--- src/rtl/iir_biquad_cascade_if.sv ---
// iir_biquad_cascade_if: sample handshake, clear and coefficient bus of the biquad cascade
interface iir_biquad_cascade_if #(
    parameter int DW = 16,
    parameter int CW = 16,
    parameter int AW = 4
);
    logic                 clr;
    logic                 in_valid;
    logic                 in_ready;
    logic signed [DW-1:0] din;
    logic                 out_valid;
    logic signed [DW-1:0] dout;
    logic                 sat;
    logic                 cfg_we;
    logic [AW-1:0]        cfg_addr;
    logic signed [CW-1:0] cfg_data;
    modport master (
        output clr, in_valid, din, cfg_we, cfg_addr, cfg_data,
        input  in_ready, out_valid, dout, sat
    );
    modport slave (
        input  clr, in_valid, din, cfg_we, cfg_addr, cfg_data,
        output in_ready, out_valid, dout, sat
    );
endinterface

--- src/rtl/iir_biquad_cascade.sv ---
// iir_biquad_cascade: NSEC direct-form-I biquads sharing one multiply-accumulate, one term per clock
module iir_biquad_cascade #(
    parameter int DW   = 16,
    parameter int CW   = 16,
    parameter int FRAC = 14,
    parameter int NSEC = 2,
    parameter int AW   = $clog2(5*NSEC)
) (
    input logic clk,
    input logic rst,
    iir_biquad_cascade_if.slave bus
);
    localparam int ACCW = DW + CW + 3;
    localparam int SW   = NSEC > 1 ? $clog2(NSEC) : 1;
    localparam logic signed [ACCW-1:0] RND  = ACCW'(1) << (FRAC - 1);
    localparam logic signed [ACCW-1:0] YMAX = (ACCW'(1) << (DW - 1)) - ACCW'(1);
    localparam logic signed [ACCW-1:0] YMIN = -YMAX - ACCW'(1);
    typedef enum logic [1:0] {IDLE, MAC, OUT} state_t;
    state_t                 state;
    logic signed [CW-1:0]   coef [5*NSEC];
    logic signed [DW-1:0]   x1 [NSEC];
    logic signed [DW-1:0]   x2 [NSEC];
    logic signed [DW-1:0]   y1 [NSEC];
    logic signed [DW-1:0]   y2 [NSEC];
    logic signed [DW-1:0]   x_cur;
    logic signed [ACCW-1:0] acc;
    logic [AW-1:0]          cptr;
    logic [SW-1:0]          sec;
    logic [2:0]             term;
    logic                   sat_acc;
    logic signed [DW-1:0]   opnd;
    logic signed [DW-1:0]   ysat;
    logic signed [DW+CW-1:0] prod;
    logic signed [ACCW-1:0] sum;
    logic signed [ACCW-1:0] shf;
    logic                   hi;
    logic                   lo;
    logic                   accept;
    assign bus.in_ready = state != MAC;
    assign accept       = bus.in_ready && bus.in_valid && !bus.clr;
    // term order b0*x0, b1*x1, b2*x2, a1*y1, a2*y2; feedback terms subtract
    always_comb begin
        opnd = term == 3'd0 ? x_cur : term == 3'd1 ? x1[sec] : term == 3'd2 ? x2[sec] :
               term == 3'd3 ? y1[sec] : y2[sec];
        prod = opnd * coef[cptr];
        sum  = term >= 3'd3 ? acc - ACCW'(prod) : acc + ACCW'(prod);
        shf  = (sum + RND) >>> FRAC;
        hi   = shf > YMAX;
        lo   = shf < YMIN;
        ysat = hi ? {1'b0, {(DW-1){1'b1}}} : lo ? {1'b1, {(DW-1){1'b0}}} : shf[DW-1:0];
    end
    always_ff @(posedge clk or negedge rst) begin
        if (!rst) begin
            state         <= IDLE;
            acc           <= '0;
            cptr          <= '0;
            sec           <= '0;
            term          <= '0;
            x_cur         <= '0;
            sat_acc       <= 1'b0;
            bus.out_valid <= 1'b0;
            bus.dout      <= '0;
            bus.sat       <= 1'b0;
            for (int i = 0; i < 5*NSEC; i++) coef[i] <= i % 5 == 0 ? CW'(1 << FRAC) : '0;
            for (int i = 0; i < NSEC; i++) begin
                x1[i] <= '0;
                x2[i] <= '0;
                y1[i] <= '0;
                y2[i] <= '0;
            end
        end else begin
            bus.out_valid <= 1'b0;
            if (bus.cfg_we && bus.in_ready && int'(bus.cfg_addr) < 5*NSEC) coef[bus.cfg_addr] <= bus.cfg_data;
            if (bus.clr) begin
                state <= IDLE;
                for (int i = 0; i < NSEC; i++) begin
                    x1[i] <= '0;
                    x2[i] <= '0;
                    y1[i] <= '0;
                    y2[i] <= '0;
                end
            end else if (accept) begin
                state   <= MAC;
                x_cur   <= bus.din;
                acc     <= '0;
                cptr    <= '0;
                sec     <= '0;
                term    <= '0;
                sat_acc <= 1'b0;
            end else if (state == OUT) begin
                state <= IDLE;
            end else if (state == MAC) begin
                cptr <= cptr + 1'b1;
                if (term == 3'd4) begin
                    // section done: shift its history and feed its output to the next section
                    x1[sec] <= x_cur;
                    x2[sec] <= x1[sec];
                    y1[sec] <= ysat;
                    y2[sec] <= y1[sec];
                    x_cur   <= ysat;
                    acc     <= '0;
                    term    <= '0;
                    sat_acc <= sat_acc | hi | lo;
                    if (sec == SW'(NSEC - 1)) begin
                        state         <= OUT;
                        bus.out_valid <= 1'b1;
                        bus.dout      <= ysat;
                        bus.sat       <= sat_acc | hi | lo;
                    end else begin
                        sec <= sec + 1'b1;
                    end
                end else begin
                    acc  <= sum;
                    term <= term + 1'b1;
                end
            end
        end
    end
endmodule

--- src/flat_wrapper.sv ---
// flat-port wrapper written by rule: the top's interface ports become plain ports
module iir_biquad_cascade_flat 
#(
    parameter int DW   = 16,
    parameter int CW   = 16,
    parameter int FRAC = 14,
    parameter int NSEC = 2,
    parameter int AW   = $clog2(5*NSEC)
)
  (clk, rst, bus_clr, bus_in_valid, bus_din, bus_cfg_we, bus_cfg_addr, bus_cfg_data, bus_in_ready, bus_out_valid, bus_dout, bus_sat);
  iir_biquad_cascade_if #(.DW(DW), .CW(CW), .AW(AW)) bus_i ();
  input logic clk;
  input logic rst;
  input wire logic [$bits(bus_i.clr)-1:0] bus_clr;
  input wire logic [$bits(bus_i.in_valid)-1:0] bus_in_valid;
  input wire logic [$bits(bus_i.din)-1:0] bus_din;
  input wire logic [$bits(bus_i.cfg_we)-1:0] bus_cfg_we;
  input wire logic [$bits(bus_i.cfg_addr)-1:0] bus_cfg_addr;
  input wire logic [$bits(bus_i.cfg_data)-1:0] bus_cfg_data;
  output wire logic [$bits(bus_i.in_ready)-1:0] bus_in_ready;
  output wire logic [$bits(bus_i.out_valid)-1:0] bus_out_valid;
  output wire logic [$bits(bus_i.dout)-1:0] bus_dout;
  output wire logic [$bits(bus_i.sat)-1:0] bus_sat;
  assign bus_i.clr = bus_clr;
  assign bus_i.in_valid = bus_in_valid;
  assign bus_i.din = bus_din;
  assign bus_i.cfg_we = bus_cfg_we;
  assign bus_i.cfg_addr = bus_cfg_addr;
  assign bus_i.cfg_data = bus_cfg_data;
  assign bus_in_ready = bus_i.in_ready;
  assign bus_out_valid = bus_i.out_valid;
  assign bus_dout = bus_i.dout;
  assign bus_sat = bus_i.sat;
  iir_biquad_cascade #(.DW(DW), .CW(CW), .FRAC(FRAC), .NSEC(NSEC), .AW(AW)) u_core (.clk(clk), .rst(rst), .bus(bus_i));
endmodule
--- config.mk ---
export PLATFORM = asap7
export DESIGN_NAME = iir_biquad_cascade_flat
export DESIGN_NICKNAME = d
export VERILOG_FILES = /design/src/rtl/iir_biquad_cascade_if.sv /design/src/rtl/iir_biquad_cascade.sv /design/src/flat_wrapper.sv
export SDC_FILE = /design/constraint.sdc
export NUM_CORES = 1
export LEC_CHECK = 0
export BUFFER_PORTS_ARGS = -buffer_cell BUFx2_ASAP7_75t_R
export CORE_ASPECT_RATIO = 1.25
export CORE_MARGIN = 0.5
export CORE_UTILIZATION = 25
export CORNER = BC
export DETAILED_ROUTE_END_ITERATION = 10
export SLEW_MARGIN = 20
export SYNTH_ARGS = -nofsm -noshare
export SYNTH_HDL_FRONTEND = slang
export SYNTH_SLANG_ARGS = --single-unit
--- constraint.sdc ---
# times in ps, capacitances in fF
create_clock -name clk -period 2970 [get_ports clk]
set_input_delay 297 -clock clk [delete_from_list [all_inputs] [get_ports clk]]
set_output_delay 297 -clock clk [all_outputs]
set_load 2 [all_outputs]
Yosys cells after proc, flatten, opt, wreduce, memory -nomap -nowiden:

Cells that the tools add are included.

* register bits: 368
* logic and storage cells: 169

* multiply operators: 1
* eq/ne operators: 10
* reduce and logical (&&, ||, !) cells: 20
* $add $sub $neg: 6
* bitwise gates (word level): 8
* multiplexer cells: 87
* order comparisons: 9

Operators by type and width (count)
* $mux 32: 20
* $mux 16: 26
* $mux 35: 5
* $bwmux 160: 1
* $bwmux 32: 4
* $bmux 16 s4: 1
* $demux 16 s4: 1
* $add 35x15->35 const B: 1
* $add 35x32->35: 1
* $sub 35x32->35: 1
* $mul 16x16->32: 1
* $gt 21x16->1 const B: 1
* $lt 21x16->1 const B: 1
* $demux 16 s1: 1
* $mux 1: 15
* $mux 2: 6
* $mux 3: 4
* $mux 4: 3
* $reduce_bool 4->1: 3
* $ge 5x5->1 const B: 2
* $not 4->5: 2
* $reduce_and 4->1: 2
* $reduce_bool 2->1: 4
* $eq 3x2->1 const B: 2
* 22 further kinds: 33

Longest topological paths before layout:

Gate-level depths: netlist (run 1).

* depth after elaboration: 21
* gate-level depth with buffers: 53

Worst setup path after synthesis (run 1):

OpenSTA, ideal clock, no wires.

* path kind: register -> register
* start: register u_core.cptr[0]
* end: register u_core.y1[23] (netlist name)
* data required time: 2954.3 ps
* cell stages (with the launch flop): 49
* setup slack: 1700.8 ps
* period minus slack after synthesis: 1269.2 ps
* data arrival time: 1253.5 ps
* setup time: 15.7 ps
* buffers on the path: 12
* cell sequence: DFFASRHQNx1 > BUFx6f > BUFx6f > BUFx2 > BUFx2 > BUFx2 > BUFx2 > BUFx2 > BUFx2 > OA211x2 > OR3x1 > AO33x2 > BUFx2 > BUFx2 > NAND2x1 > FAx1 > FAx1 > INVx1 > [... 13 more ...] > AND5x1 > AND5x1 > AND5x1 > NOR2x1 > XNOR2x2 > NOR2x1 > OA21x2 > AO221x1 > OA31x2 > AO211x2 > AND3x1 > XNOR2x2 > OR3x1 > OR2x2 > OA22x2 > BUFx2 > OA21x2 > OAI22x1

* word-level cells in the longest chain between the ends: 17

RTL lines
* start, declared: line iir_biquad_cascade.sv:27 `logic [AW-1:0] cptr;`
* start signal, assigned: line iir_biquad_cascade.sv:93 `cptr <= cptr + 1'b1;`
* $not 4->5 (implied by the code) *: line iir_biquad_cascade.sv:45 `prod = opnd * coef[cptr];`
* $bmux 16 s4 *: line iir_biquad_cascade.sv:45
* $mux 16 (implied by the code) * (2 in a row): line iir_biquad_cascade.sv:45
* $mul 16x16->32 *: line iir_biquad_cascade.sv:45
* $add 35x32->35 or $sub 35x32->35 (tied branches): line iir_biquad_cascade.sv:46 `sum = term >= 3'd3 ? acc - ACCW'(prod) : acc + ACCW'(prod);`
* $mux 35 *: line iir_biquad_cascade.sv:46
* $add 35x15->35 *: line iir_biquad_cascade.sv:47 `shf = (sum + RND) >>> FRAC;`
* $lt 21x16->1: line iir_biquad_cascade.sv:49 `lo = shf < YMIN;`
* $mux 16: line iir_biquad_cascade.sv:50 `ysat = hi ? {1'b0, {(DW-1){1'b1}}} : lo ? {1'b1, {(DW-1){1'b0}}} : shf[DW-1:0];`
* $mux 16 *: line iir_biquad_cascade.sv:50
* $bwmux 32 *: line iir_biquad_cascade.sv:98 `y1[sec] <= ysat;`
* $mux 32 *: line iir_biquad_cascade.sv:94 `if (term == 3'd4) begin`
* $mux 32 *: line iir_biquad_cascade.sv:92 `end else if (state == MAC) begin`
* $mux 32 *: line iir_biquad_cascade.sv:90 `end else if (state == OUT) begin`
* $mux 32 *: line iir_biquad_cascade.sv:82 `end else if (accept) begin`
* $mux 32 *: line iir_biquad_cascade.sv:74 `if (bus.clr) begin`
* end signal, assigned by index: line iir_biquad_cascade.sv:98
* end, declared: line iir_biquad_cascade.sv:23 `logic signed [DW-1:0] y1 [NSEC];`

Mark *: on every way between the ends. The rest lies on a longest branch, timed or not. The select of a mux whose other input is x is not followed.
A chain may end at the register's enable or synchronous reset.

Worst setup path after layout (run 1):

* start: register u_core.term[1]
* end: register u_core.x_cur[14]

* word-level cells in the longest chain between the ends: 16

RTL lines
* start, declared: line iir_biquad_cascade.sv:29 `logic [2:0] term;`
* start signal, assigned: line iir_biquad_cascade.sv:114 `term <= term + 1'b1;`
* $eq 3x2->1: line iir_biquad_cascade.sv:44 `term == 3'd3 ? y1[sec] : y2[sec];`
* $mux 16: line iir_biquad_cascade.sv:44
* $mux 16 (3 in a row): line iir_biquad_cascade.sv:43 `opnd = term == 3'd0 ? x_cur : term == 3'd1 ? x1[sec] : term == 3'd2 ? x2[sec] :`
* $mul 16x16->32: line iir_biquad_cascade.sv:45
* $add 35x32->35 or $sub 35x32->35 (tied branches): line iir_biquad_cascade.sv:46
* $mux 35: line iir_biquad_cascade.sv:46
* $add 35x15->35: line iir_biquad_cascade.sv:47
* $lt 21x16->1: line iir_biquad_cascade.sv:49
* $mux 16 (2 in a row): line iir_biquad_cascade.sv:50
* $mux 16: line iir_biquad_cascade.sv:94
* $mux 16: line iir_biquad_cascade.sv:92
* $mux 16: line iir_biquad_cascade.sv:90
* $mux 16: line iir_biquad_cascade.sv:82
* end signal, assigned: line iir_biquad_cascade.sv:84 `x_cur <= bus.din;`
* end signal, assigned: line iir_biquad_cascade.sv:100 `x_cur <= ysat;`
* end, declared: line iir_biquad_cascade.sv:25 `logic signed [DW-1:0] x_cur;`

Several ways; a longest one is shown, not always the timed one. The select of a mux whose other input is x is not followed.

==> summary.txt, run 1 <==
Clock network
  – H-tree Lvls: 1
  – CTS root buf: BUFx16f
  – CTS Buf Count: 23
  – Worst skew pair latency: 71 ps
  – Post-CTS Resized: 0
  – Clock Path Buffers: 3
  – Clk slew on worst S/H paths: 16 ps
  – CTS tree: built
  – # hold bufs at CTS: 0
  – # clock sinks: 368
  – Setup Buffers After CTS: 0

Worst setup path
  – CP arrival: 1460 ps
  – CP Launch Type: register
  – FF-to-FF End: u_core.x_cur[14]$_DFFE_PN0P_
  – Critical path class: register to register
  – Worst-path fanout max: 26
  – Reg2Reg Setup Slack: 1563 ps
  – Crit-path max cell delay: 85 ps
  – Setup crit end kind: register
  – Worst r2r src: u_core.term[1]$_DFFE_PN0P_
  – CP Capture Point: u_core.x_cur[14]$_DFFE_PN0P_
  – Crit-path most repeated cell: OA211x2
  – Crit path required time: 3023 ps
  – Crit path from: u_core.term[1]$_DFFE_PN0P_
  – Worst-case reg-to-reg path depth: 39
  – CP max stage cell: NAND2x1

GRT
  – Vias in the first global route: 28,583
  – GRT Residual Overflow: 0
  – Gr usage total: 0.0626
  – First-pass GRT wire length: 15,800 µm
  – Largest net degree at the start of global routing: 127

Layout
  – Layout cell share with drive strength beyond 1: 0.271
  – Layout Utilization: 0.269
  – Fin nets: 3,998
  – Footprint of the multi-input gates: 284 µm²
  – Antenna cells: 0
  – Layout area overhead: 6.87%
  – Finished Cell Area: 493 µm²
  – FF+latch area: 140 µm²
  – Fill count: 7,874

STA
  – Setup ws final: 1563 ps
  – Slew HR: 0.235
  – Tightest Pin Transition: 245 ps
  – Fmax achieved: 711 MHz
  – Final Max Tran Viols: 0
  – Skew final: 11.2 ps
  – RSZ-0062 raised after global routing: false
  – TNS Setup: 0 ps
  – Final min period: 1407 ps
  – Final worst-path cycle share: 0.474
  – Endpoints failing setup: 0
  – Final hold vios: 0

Synth
  – Unique masters post-synth: 53
  – Seq cells post-synth: 368
  – Top-count cell post-synth: INVx1
  – Synth top area share: 0.302
  – Synth cell count leaders: INVx1, DFFASRHQNx1, AO21x1
  – Syn. warnings: 1
  – Syn Inst Count: 3,478
  – Async set-reset flop share out of synthesis: 1.00
  – Yosys top cell by area: DFFASRHQNx1
  – Synthesized area: 461 µm²
  – Synth area leaders: DFFASRHQNx1, FAx1, XNOR2x2
  – Top FF cell, synth: DFFASRHQNx1
  – Sequential share of the synthesized area: 0.302
  – Avg Cell Area, Syn: 0.133 µm²

Drt
  – Routed Antenna Nets: 0
  – Drt initial violations: 770
  – Total wire length: 10,200 µm
  – # DRC: 0
  – Via/cell ratio: 7.44
  – DR vias: 31,095
  – First-pass DRT Iterations: 4
  – Wire length per cell: 2.45 µm

Floorplanning
  – Vert. Die Dim: 49.0 µm
  – Io pins: 60
  – Total core area: 1830 µm²
  – Die Span X: 39.4 µm
  – Cell Rows: 177
  – Die ar.: 1930 µm²
  – Initial Util: 0.252

Outcome
  – Outcome: finished clean

Placement
  – Port buffer count: 59
  – Worst slack, placed: 1589 ps
  – Post-DP HPWL: 7280 µm
  – GP Congestion: 0.553
  – Area post-placement: 479 µm²

Hold path
  – HP Start: u_core.x1[0]$_DFFE_PN0P_
  – Worst Hold Class: register to register

Flow run
  – Maxcap violations: 0
==> stage by stage <==
stage | hold slack, ps | instances
after floorplan | 36.3 | 3845
after global placement | 37.3 | 4137
after detailed placement | 37.5 | 4138
after CTS | 34.7 | 4178
after global routing | 37.7 | 4180
final | 34.7 | 4180
==> how the worst min path moves through the flow <==
stage	cells past startpoint	to
floorplan	1	u_core.x2[16]$_DFFE_PN0P_
global placement	1	u_core.y2[17]$_DFFE_PN0P_
detailed placement	1	u_core.x2[16]$_DFFE_PN0P_
CTS	1	u_core.x2[0]$_DFFE_PN0P_
global route	1	u_core.x2[0]$_DFFE_PN0P_
finish	1	u_core.x2[0]$_DFFE_PN0P_
==> cell usage in the layout (no fill, tap or decap), types with 62 or more instances in the layout <==
cell / count
OR3x1: 90
TIEHIx1: 368
AND2x2: 282
OA21x2: 104
FAx1: 235
INVx1: 468
OA211x2: 113
NOR2x1: 242
AO21x1: 307
BUFx2: 62
XNOR2x2: 179
OAI22x1: 165
NAND2x1: 217
DFFASRHQNx1: 368
AND3x1: 71
==> state kept, by name (all words and copies together), names as in the netlist, 2 cells and up <==
| name | cells |
|---|---|
| u_core.coef | 160 |
| u_core.bus.dout | 16 |
| u_core.term | 3 |
| u_core.y2 | 32 |
| u_core.x1 | 32 |
| u_core.state | 2 |
| u_core.y1 | 32 |
| u_core.x2 | 32 |
| u_core.cptr | 4 |
| u_core.x_cur | 16 |
| u_core.acc | 35 |
==> critical path, delay by kind of cell, from the launching register on <==
kind	cells	cell delay (ps)
and+or+nand+nor	18	661
AOI/OAI and AO/OA	11	266
adders and majority gates	5	232
xor gates and xnor gates	4	110
DFF	1	72
buffers and inverters	1	10
==> logic make-up (layout without fill, tap and decap cells) <==
group	after synthesis	count (layout)	share of synthesized area
xor gates and xnor gates	243	243	0.0846
AOI/OAI and AO/OA	867	867	0.216
and+or+nand+nor	1022	1022	0.199
adders and majority gates	278	278	0.116
DFF	368	368	0.302
other	1	368	0.0000948
buffers and inverters	699	591	0.0823
==> metal layers <==
metal | share of wire | vias to the layer above | global-route usage | routed length [µm]
M7 | 0 | - | 0 | 0
M6 | 0 | 0 | 0 | 0
M5 | 0.011 | 2 | 0.00578 | 113
M4 | 0.086 | 90 | 0.00961 | 874
M3 | 0.52 | 1544 | 0.135 | 5330
M2 | 0.38 | 18424 | 0.151 | 3910
M1 | - | 11035 | - | -
==> layout make-up <==
cell class                      instances  share of cell area
Tap cell                              443              0.0262
Tie cell                              368              0.0326
Inverter                              473              0.0421
Clock inverter                          9             0.00455
Sequential cell                       368               0.283
Timing Repair Buffer                   78              0.0135
Multi-Input combinational cell       2410               0.576
Clock buffer                           31              0.0222
Power of run 1 is left out: the tool's default activity adds up to more than one toggle a clock period on the data nets, which glitch-free logic cannot reach.
==> run 2, diff against run 1 <==
--- a/config.mk
+++ b/config.mk
@@ -5,6 +5,7 @@
 export SDC_FILE = /design/constraint.sdc
 export NUM_CORES = 1
 export LEC_CHECK = 0
+export ABC_AREA = 1
 export BUFFER_PORTS_ARGS = -buffer_cell BUFx2_ASAP7_75t_R
 export CORE_ASPECT_RATIO = 1.25
 export CORE_MARGIN = 0.5
==> constraint.sdc (replaced) <==
# times in ps, capacitances in fF
create_clock -name clk -period 1430 [get_ports clk]
set_input_delay 143 -clock clk [delete_from_list [all_inputs] [get_ports clk]]
set_output_delay 143 -clock clk [all_outputs]
set_load 2 [all_outputs]
==> run 2 against run 1 <==
Net effect: final cell count up 15%; largest cell class unchanged; clock-buffer cell count is the same; critical path type unchanged; worst hold slack better by 6.0 ps.
==> summary.txt, run 2 <==
Synth
  – Xor-xnor portion of the synthesized cell area: 0.0679 (was 0.0846)
  – Top FF cell, synth: DFFASRHQNx1 (unchanged)
  – Unique masters post-synth: 43 (was 53)
  – Syn. warnings: 1 (unchanged)
  – Seq cells post-synth: 368 (unchanged)
  – Synth top area share: 0.284 (was 0.302)
  – Async set-reset flop share out of synthesis: 1.00 (unchanged)
  – Simple-Gate Fraction of Synth Area: 0.222 (was 0.199)
  – Post-synthesis compound-gate area fraction: 0.222 (was 0.216)
  – Post-synthesis adder-cell area fraction: 0.101 (was 0.116)
  – Top-count cell post-synth: INVx1 (unchanged)
  – Synth area leaders: DFFASRHQNx1, FAx1, NOR2x1 (was DFFASRHQNx1, FAx1, XNOR2x2)
  – Yosys top cell by area: DFFASRHQNx1 (unchanged)
  – Sequential share of the synthesized area: 0.284 (was 0.302)
  – Main combinational cell family by area after synthesis: simple AND/OR/NAND/NOR gates (was compound AO/OA/AOI/OAI gates)
  – Syn Inst Count: 4,001 (was 3,478)
  – Synth cell count leaders: INVx1, NOR2x1, NAND2x1 (was INVx1, DFFASRHQNx1, AO21x1)
  – Avg Cell Area, Syn: 0.123 µm² (was 0.133 µm²)
  – Synthesized area: 492 µm² (was 461 µm²)

Worst setup path
  – Critical path class: register to register (unchanged)
  – Setup crit end kind: register (unchanged)
  – FF-to-FF End: u_core.x_cur[3]$_DFFE_PN0P_ (was u_core.x_cur[14]$_DFFE_PN0P_)
  – CP max stage cell: DFFASRHQNx1 (was NAND2x1)
  – CP arrival: 1359 ps (was 1460 ps)
  – Worst r2r src: u_core.term[0]$_DFFE_PN0P_ (was u_core.term[1]$_DFFE_PN0P_)
  – Crit path required time: 1479 ps (was 3023 ps)
  – CP Launch Type: register (unchanged)
  – Reg2Reg Setup Slack: 120 ps (was 1563 ps)
  – Worst-path fanout max: 28 (was 26)
  – Crit-path most repeated cell: INVx1 (was OA211x2)
  – Crit path max-delay family: compound AO/OA/AOI/OAI gates (was simple AND/OR/NAND/NOR gates)
  – Crit path buffers/inverters: 13 (was 1)
  – Crit-path max cell delay: 103 ps (was 85 ps)
  – Worst-case reg-to-reg path depth: 52 (was 39)

STA
  – Final Max Tran Viols: 0 (unchanged)
  – Fmax achieved: 763 MHz (was 711 MHz)
  – Final hold vios: 0 (unchanged)
  – Tightest Pin Transition: 251 ps (was 245 ps)
  – Final min period: 1310 ps (was 1407 ps)
  – Endpoints failing setup: 0 (unchanged)
  – Skew final: 11.8 ps (was 11.2 ps)
  – Slew HR: 0.214 (was 0.235)
  – RSZ-0062 raised after global routing: false (unchanged)
  – Final worst-path cycle share: 0.916 (was 0.474)
  – TNS Setup: 0 ps (unchanged)

Layout
  – Layout cell share with drive strength beyond 1: 0.187 (was 0.271)
  – Largest registers: u_core.coef x160, u_core.acc x35 (unchanged)
  – Commonest non-fill, non-tap cells in the layout: INVx1, NOR2x1, NAND2x1 (was INVx1, DFFASRHQNx1, TIEHIx1)
  – Fin nets: 4,592 (was 3,998)
  – Max FFs per register: 160 (unchanged)
  – Antenna cells: 0 (unchanged)
  – Layout area overhead: 7.36% (was 6.87%)
  – Largest register by flop count: u_core.coef (unchanged)
  – Most common cell after layout, fill and taps aside: INVx1 (unchanged)

Outcome
  – Outcome: finished clean (unchanged)

Floorplanning
  – Io pins: 60 (unchanged)
  – Total core area: 1960 µm² (was 1830 µm²)
  – Cell Rows: 183 (was 177)
  – Initial Util: 0.251 (was 0.252)
  – Die Span X: 40.7 µm (was 39.4 µm)
  – Die ar.: 2060 µm² (was 1930 µm²)
  – Vert. Die Dim: 50.6 µm (was 49.0 µm)

GRT
  – Vias in the first global route: 31,175 (was 28,583)
  – First-pass GRT wire length: 17,200 µm (was 15,800 µm)
  – Gr usage total: 0.0652 (was 0.0626)
  – GRT Residual Overflow: 0 (unchanged)
  – Largest net degree at the start of global routing: 140 (was 127)

Drt
  – DR vias: 33,445 (was 31,095)
  – First-pass DRT Iterations: 4 (unchanged)
  – Via/cell ratio: 6.99 (was 7.44)
  – DRT M2 WL: 4050 µm (was 3910 µm)
  – WL M4: 891 µm (was 874 µm)
  – Routed wl M3: 6000 µm (was 5330 µm)
  – Max Used Layer: M5
  – Total wire length: 11,100 µm (was 10,200 µm)
  – Wire length per cell: 2.32 µm (was 2.45 µm)
  – Drt initial violations: 739 (was 770)
  – Routed Antenna Nets: 0 (unchanged)
  – # DRC: 0 (unchanged)

Clock network
  – Clk slew on worst S/H paths: 18 ps (was 16 ps)
  – Post-CTS Resized: 0 (unchanged)
  – Worst skew pair latency: 70 ps (was 71 ps)
  – H-tree Lvls: 1 (unchanged)
  – # clock sinks: 368 (unchanged)
  – CTS tree: built (unchanged)
  – # hold bufs at CTS: 0 (unchanged)
  – CTS root buf: BUFx16f (unchanged)
  – Clock Path Buffers: 3 (unchanged)
  – Setup Buffers After CTS: 0 (unchanged)
  – CTS Buf Count: 21 (was 23)

Placement
  – Port buffer count: 59 (unchanged)
  – Post-DP HPWL: 8400 µm (was 7280 µm)
  – GP Congestion: 0.568 (was 0.553)

Hold path
  – Hold EP: u_core.acc[5]$_DFFE_PN0P_ (was u_core.x2[0]$_DFFE_PN0P_)
  – Hold Path Stages: 1 (unchanged)
  – HP Start: u_core.acc[5]$_DFFE_PN0P_ (was u_core.x1[0]$_DFFE_PN0P_)
  – Worst Hold Class: register to register (unchanged)

Flow run
  – Maxcap violations: 0 (unchanged)
run 2: cell count changes after synthesis, sizes merged, moves of 102 or more:
cell	previous run	this run
OAI22	165	10
NOR2	243	437
AO22	14	121
OA211	113	11
OAI21	32	187
NAND2	218	403
XOR2	61	177
INV	473	839
XNOR2	182	31
run 2: logic make-up (layout without fill, tap and decap cells):
kind of cell,Yosys count,after routing
other,1,368
and+or+nand+nor,1154,1154
buffers and inverters,1009,971
DFF,368,368
AOI/OAI and AO/OA,1014,1014
adders and majority gates,247,247
xor gates and xnor gates,208,208
run 2: cell type report:
type                            count  area, µm²
Inverter                          839       37.1
Tap cell                          458       13.4
Timing Repair Buffer               95       8.72
Clock inverter                      6       1.05
Multi-Input combinational cell   2623        301
Clock buffer                       31       10.6
Sequential cell                   368        140
Tie cell                          368       16.1
Fill cell                        8743       1430
run 2: metrics by stage:
stage / setup WS [ps] / hold WS [ps] / instance area [µm²] / utilization / cells
floorplan: 242 / 38.1 / 508 / - / 4368
global placement: 146 / 39.5 / 515 / 0.263 / 4744
detailed placement: 139 / 39.1 / 515 / 0.263 / 4744
CTS: 136 / 40.2 / 526 / 0.269 / 4781
global route: 65.2 / 40.6 / 528 / 0.270 / 4788
finish: 120 / 40.6 / 528 / 0.270 / 4788
run 2: worst max-delay path by stage:
| stage | from | end | cells past startpoint |
|---|---|---|---|
| 2_1_floorplan | u_core.cptr[0]$_DFFE_PN0P_ | u_core.x_cur[7]$_DFFE_PN0P_ | 59 |
| 5_1_grt | u_core.term[0]$_DFFE_PN0P_ | u_core.x_cur[0]$_DFFE_PN0P_ | 55 |
| 4_1_cts | u_core.term[0]$_DFFE_PN0P_ | u_core.x_cur[1]$_DFFE_PN0P_ | 52 |
| 6_report | u_core.term[0]$_DFFE_PN0P_ | u_core.x_cur[3]$_DFFE_PN0P_ | 52 |
| 3_3_place_gp | u_core.term[0]$_DFFE_PN0P_ | u_core.x_cur[1]$_DFFE_PN0P_ | 54 |
| 3_5_place_dp | u_core.term[0]$_DFFE_PN0P_ | u_core.x_cur[0]$_DFFE_PN0P_ | 52 |
run 2: routing by layer:
metal	up-vias	track usage
M7	-	0
M6	0	0
M5	0	0.00697
M4	121	0.00982
M3	1613	0.147
M2	19547	0.149
M1	12164	-
run 2: worst reg2reg max path: cells and delay by family, from the launching register on:
family,cells,stage delay [ps]
xor gates and xnor gates,4,157
DFF,1,103
AOI/OAI and AO/OA,15,316
and+or+nand+nor,14,227
adders and majority gates,6,220
buffers and inverters,13,273
Power of run 2 is left out for the same reason.
==> run 3, diff against run 2 <==
--- a/config.mk
+++ b/config.mk
@@ -12,6 +12,7 @@
 export CORE_UTILIZATION = 25
 export CORNER = BC
 export DETAILED_ROUTE_END_ITERATION = 10
+export MAX_ROUTING_LAYER = M5
 export SLEW_MARGIN = 20
 export SYNTH_ARGS = -nofsm -noshare
 export SYNTH_HDL_FRONTEND = slang
==> run 3 against run 2 <==
Net effect: flip-flop and latch count is the same; core utilization is essentially flat; via count shrank 0.34%; setup slack lost 29 ps; non-clock buffer count grew 2; register-to-register slack lost 29 ps.
==> summary.txt, run 3 (synthesized netlist as in run 2, its figures left out) <==
STA
  – Final worst-path cycle share: 0.937 (was 0.916)
  – Final Max Tran Viols: 0 (unchanged)
  – Final hold vios: 0 (unchanged)
  – Final min period: 1339 ps (was 1310 ps)
  – Endpoints failing setup: 0 (unchanged)
  – Slew HR: 0.236 (was 0.214)
  – Skew final: 9.59 ps (was 11.8 ps)
  – Tightest Pin Transition: 245 ps (was 251 ps)
  – Fmax achieved: 747 MHz (was 763 MHz)
  – RSZ-0062 raised after global routing: false (unchanged)
  – TNS Setup: 0 ps (unchanged)

Layout
  – Non-Filler Instances: 4,790 (was 4,788)
  – Layout area overhead: 7.37% (was 7.36%)
  – Largest register by flop count: u_core.coef (unchanged)
  – Fill count: 8,666 (was 8,743)
  – Largest registers: u_core.coef x160, u_core.acc x35 (unchanged)
  – Fin nets: 4,594 (was 4,592)
  – Most common cell after layout, fill and taps aside: INVx1 (unchanged)
  – Max FFs per register: 160 (unchanged)
  – Layout cell share with drive strength beyond 1: 0.188 (was 0.187)
  – Commonest non-fill, non-tap cells in the layout: INVx1, NOR2x1, NAND2x1 (unchanged)
  – Antenna cells: 0 (unchanged)

Worst setup path
  – Critical path class: register to register (unchanged)
  – Crit-path most repeated cell: INVx1 (unchanged)
  – CP Launch Type: register (unchanged)
  – CP max stage cell: DFFASRHQNx1 (unchanged)
  – Worst-path fanout max: 28 (unchanged)
  – CP arrival: 1388 ps (was 1359 ps)
  – Crit-path max cell delay: 109 ps (was 103 ps)
  – Setup crit end kind: register (unchanged)
  – Crit path required time: 1478 ps (was 1479 ps)

Floorplanning
  – Initial Util: 0.251 (unchanged)
  – Die ar.: 2060 µm² (unchanged)
  – Vert. Die Dim: 50.6 µm (unchanged)
  – Total core area: 1960 µm² (unchanged)
  – Io pins: 60 (unchanged)
  – Die Span X: 40.7 µm (unchanged)
  – Cell Rows: 183 (unchanged)

Clock network
  – Post-CTS Resized: 0 (unchanged)
  – CTS tree: built (unchanged)
  – # hold bufs at CTS: 0 (unchanged)
  – Setup Buffers After CTS: 0 (unchanged)
  – CTS Buf Count: 21 (unchanged)
  – H-tree Lvls: 1 (unchanged)
  – Worst skew pair latency: 68 ps (was 70 ps)
  – Clock Path Buffers: 3 (unchanged)
  – # clock sinks: 368 (unchanged)
  – Clk slew on worst S/H paths: 15 ps (was 18 ps)
  – CTS root buf: BUFx16f (unchanged)

GRT
  – First-pass GRT wire length: 17,300 µm (was 17,200 µm)
  – Vias in the first global route: 30,871 (was 31,175)
  – GRT Residual Overflow: 0 (unchanged)
  – Largest net degree at the start of global routing: 137 (was 140)
  – Gr usage total: 0.0851 (was 0.0652)

Drt
  – Total wire length: 11,200 µm (was 11,100 µm)
  – Drt initial violations: 857 (was 739)
  – DRT M2 WL: 4090 µm (was 4050 µm)
  – Routed wl M3: 6050 µm (was 6000 µm)
  – # DRC: 0 (unchanged)
  – Via/cell ratio: 6.96 (was 6.99)
  – Routed Antenna Nets: 0 (unchanged)
  – DR vias: 33,330 (was 33,445)
  – WL M4: 863 µm (was 891 µm)
  – First-pass DRT Iterations: 4 (unchanged)
  – Wire length per cell: 2.33 µm (was 2.32 µm)

Flow run
  – Maxcap violations: 0 (unchanged)

Hold path
  – Worst Hold Class: register to register (unchanged)

Placement
  – Dpl cells: 4,743 (was 4,744)
  – Post-DP HPWL: 8400 µm (about the same)
  – GP Congestion: 0.626 (was 0.568)
  – Port buffer count: 59 (unchanged)

Outcome
  – Outcome: finished clean (unchanged)
run 3: cell types whose count changed in the layout (fill, tap and decap cells not counted), sizes merged:
cell	delta
BUF	-3
INV	+4
CKINVDC	+1
run 3: area by class of cell:
type,instances,area [µm²],area share
inverters,839,37.1,0.0704
flip-flops and latches,368,140,0.264
well taps,458,13.4,0.0253
multi-input cells,2623,301,0.571
clock buffers,26,9.52,0.0180
clock inverters,11,1.69,0.00320
tie cells,368,16.1,0.0305
repair buffers,97,9.19,0.0174
run 3: worst max-delay path: cells and delay by family, from the launching register on:
family                     cells  cell delay, ps
DFF                            1             109
adders and majority gates      6             216
buffers and inverters         13             262
xor gates and xnor gates       4             150
and+or+nand+nor               17             248
AOI/OAI and AO/OA             15             294
run 3: final timing paths:
path	slack (ps)	cells after the start	start	end
hold reg to reg	42	1	u_core.acc[5]$_DFFE_PN0P_	u_core.acc[5]$_DFFE_PN0P_
min in group asynchronous	95	2	rst	u_core.bus.dout[15]$_DFFE_PN0P_
setup reg to reg	91	55	u_core.term[0]$_DFFE_PN0P_	u_core.x_cur[0]$_DFFE_PN0P_
hold / removal	42	1	u_core.acc[5]$_DFFE_PN0P_	u_core.acc[5]$_DFFE_PN0P_
max in group asynchronous	1055	4	rst	u_core.coef[158]$_DFFE_PN1P_
setup / recovery	91	55	u_core.term[0]$_DFFE_PN0P_	u_core.x_cur[0]$_DFFE_PN0P_
run 3: through the flow:
| stage | setup WS [ps] | instance area [µm²] | hold slack, ps | utilization |
|---|---|---|---|---|
| after floorplan | 242 | 508 | 38.1 | - |
| after global placement | 113 | 514 | 39.9 | 0.263 |
| after detailed placement | 107 | 514 | 40.0 | 0.263 |
| after CTS | 102 | 526 | 41.1 | 0.269 |
| after global routing | 45.8 | 528 | 42.0 | 0.270 |
| final | 90.6 | 528 | 41.5 | 0.270 |
run 3: routing by layer:
metal | part of all wire | GRT usage | vias to the layer above
M2 | 0.37 | 0.147 | 19453
M5 | 0.013 | 0.00649 | 0
M6 | 0 | - | 0
M1 | - | - | 12168
M4 | 0.077 | 0.0108 | 104
M3 | 0.54 | 0.149 | 1605
M7 | 0 | - | -
Power of run 3 is left out for the same reason.
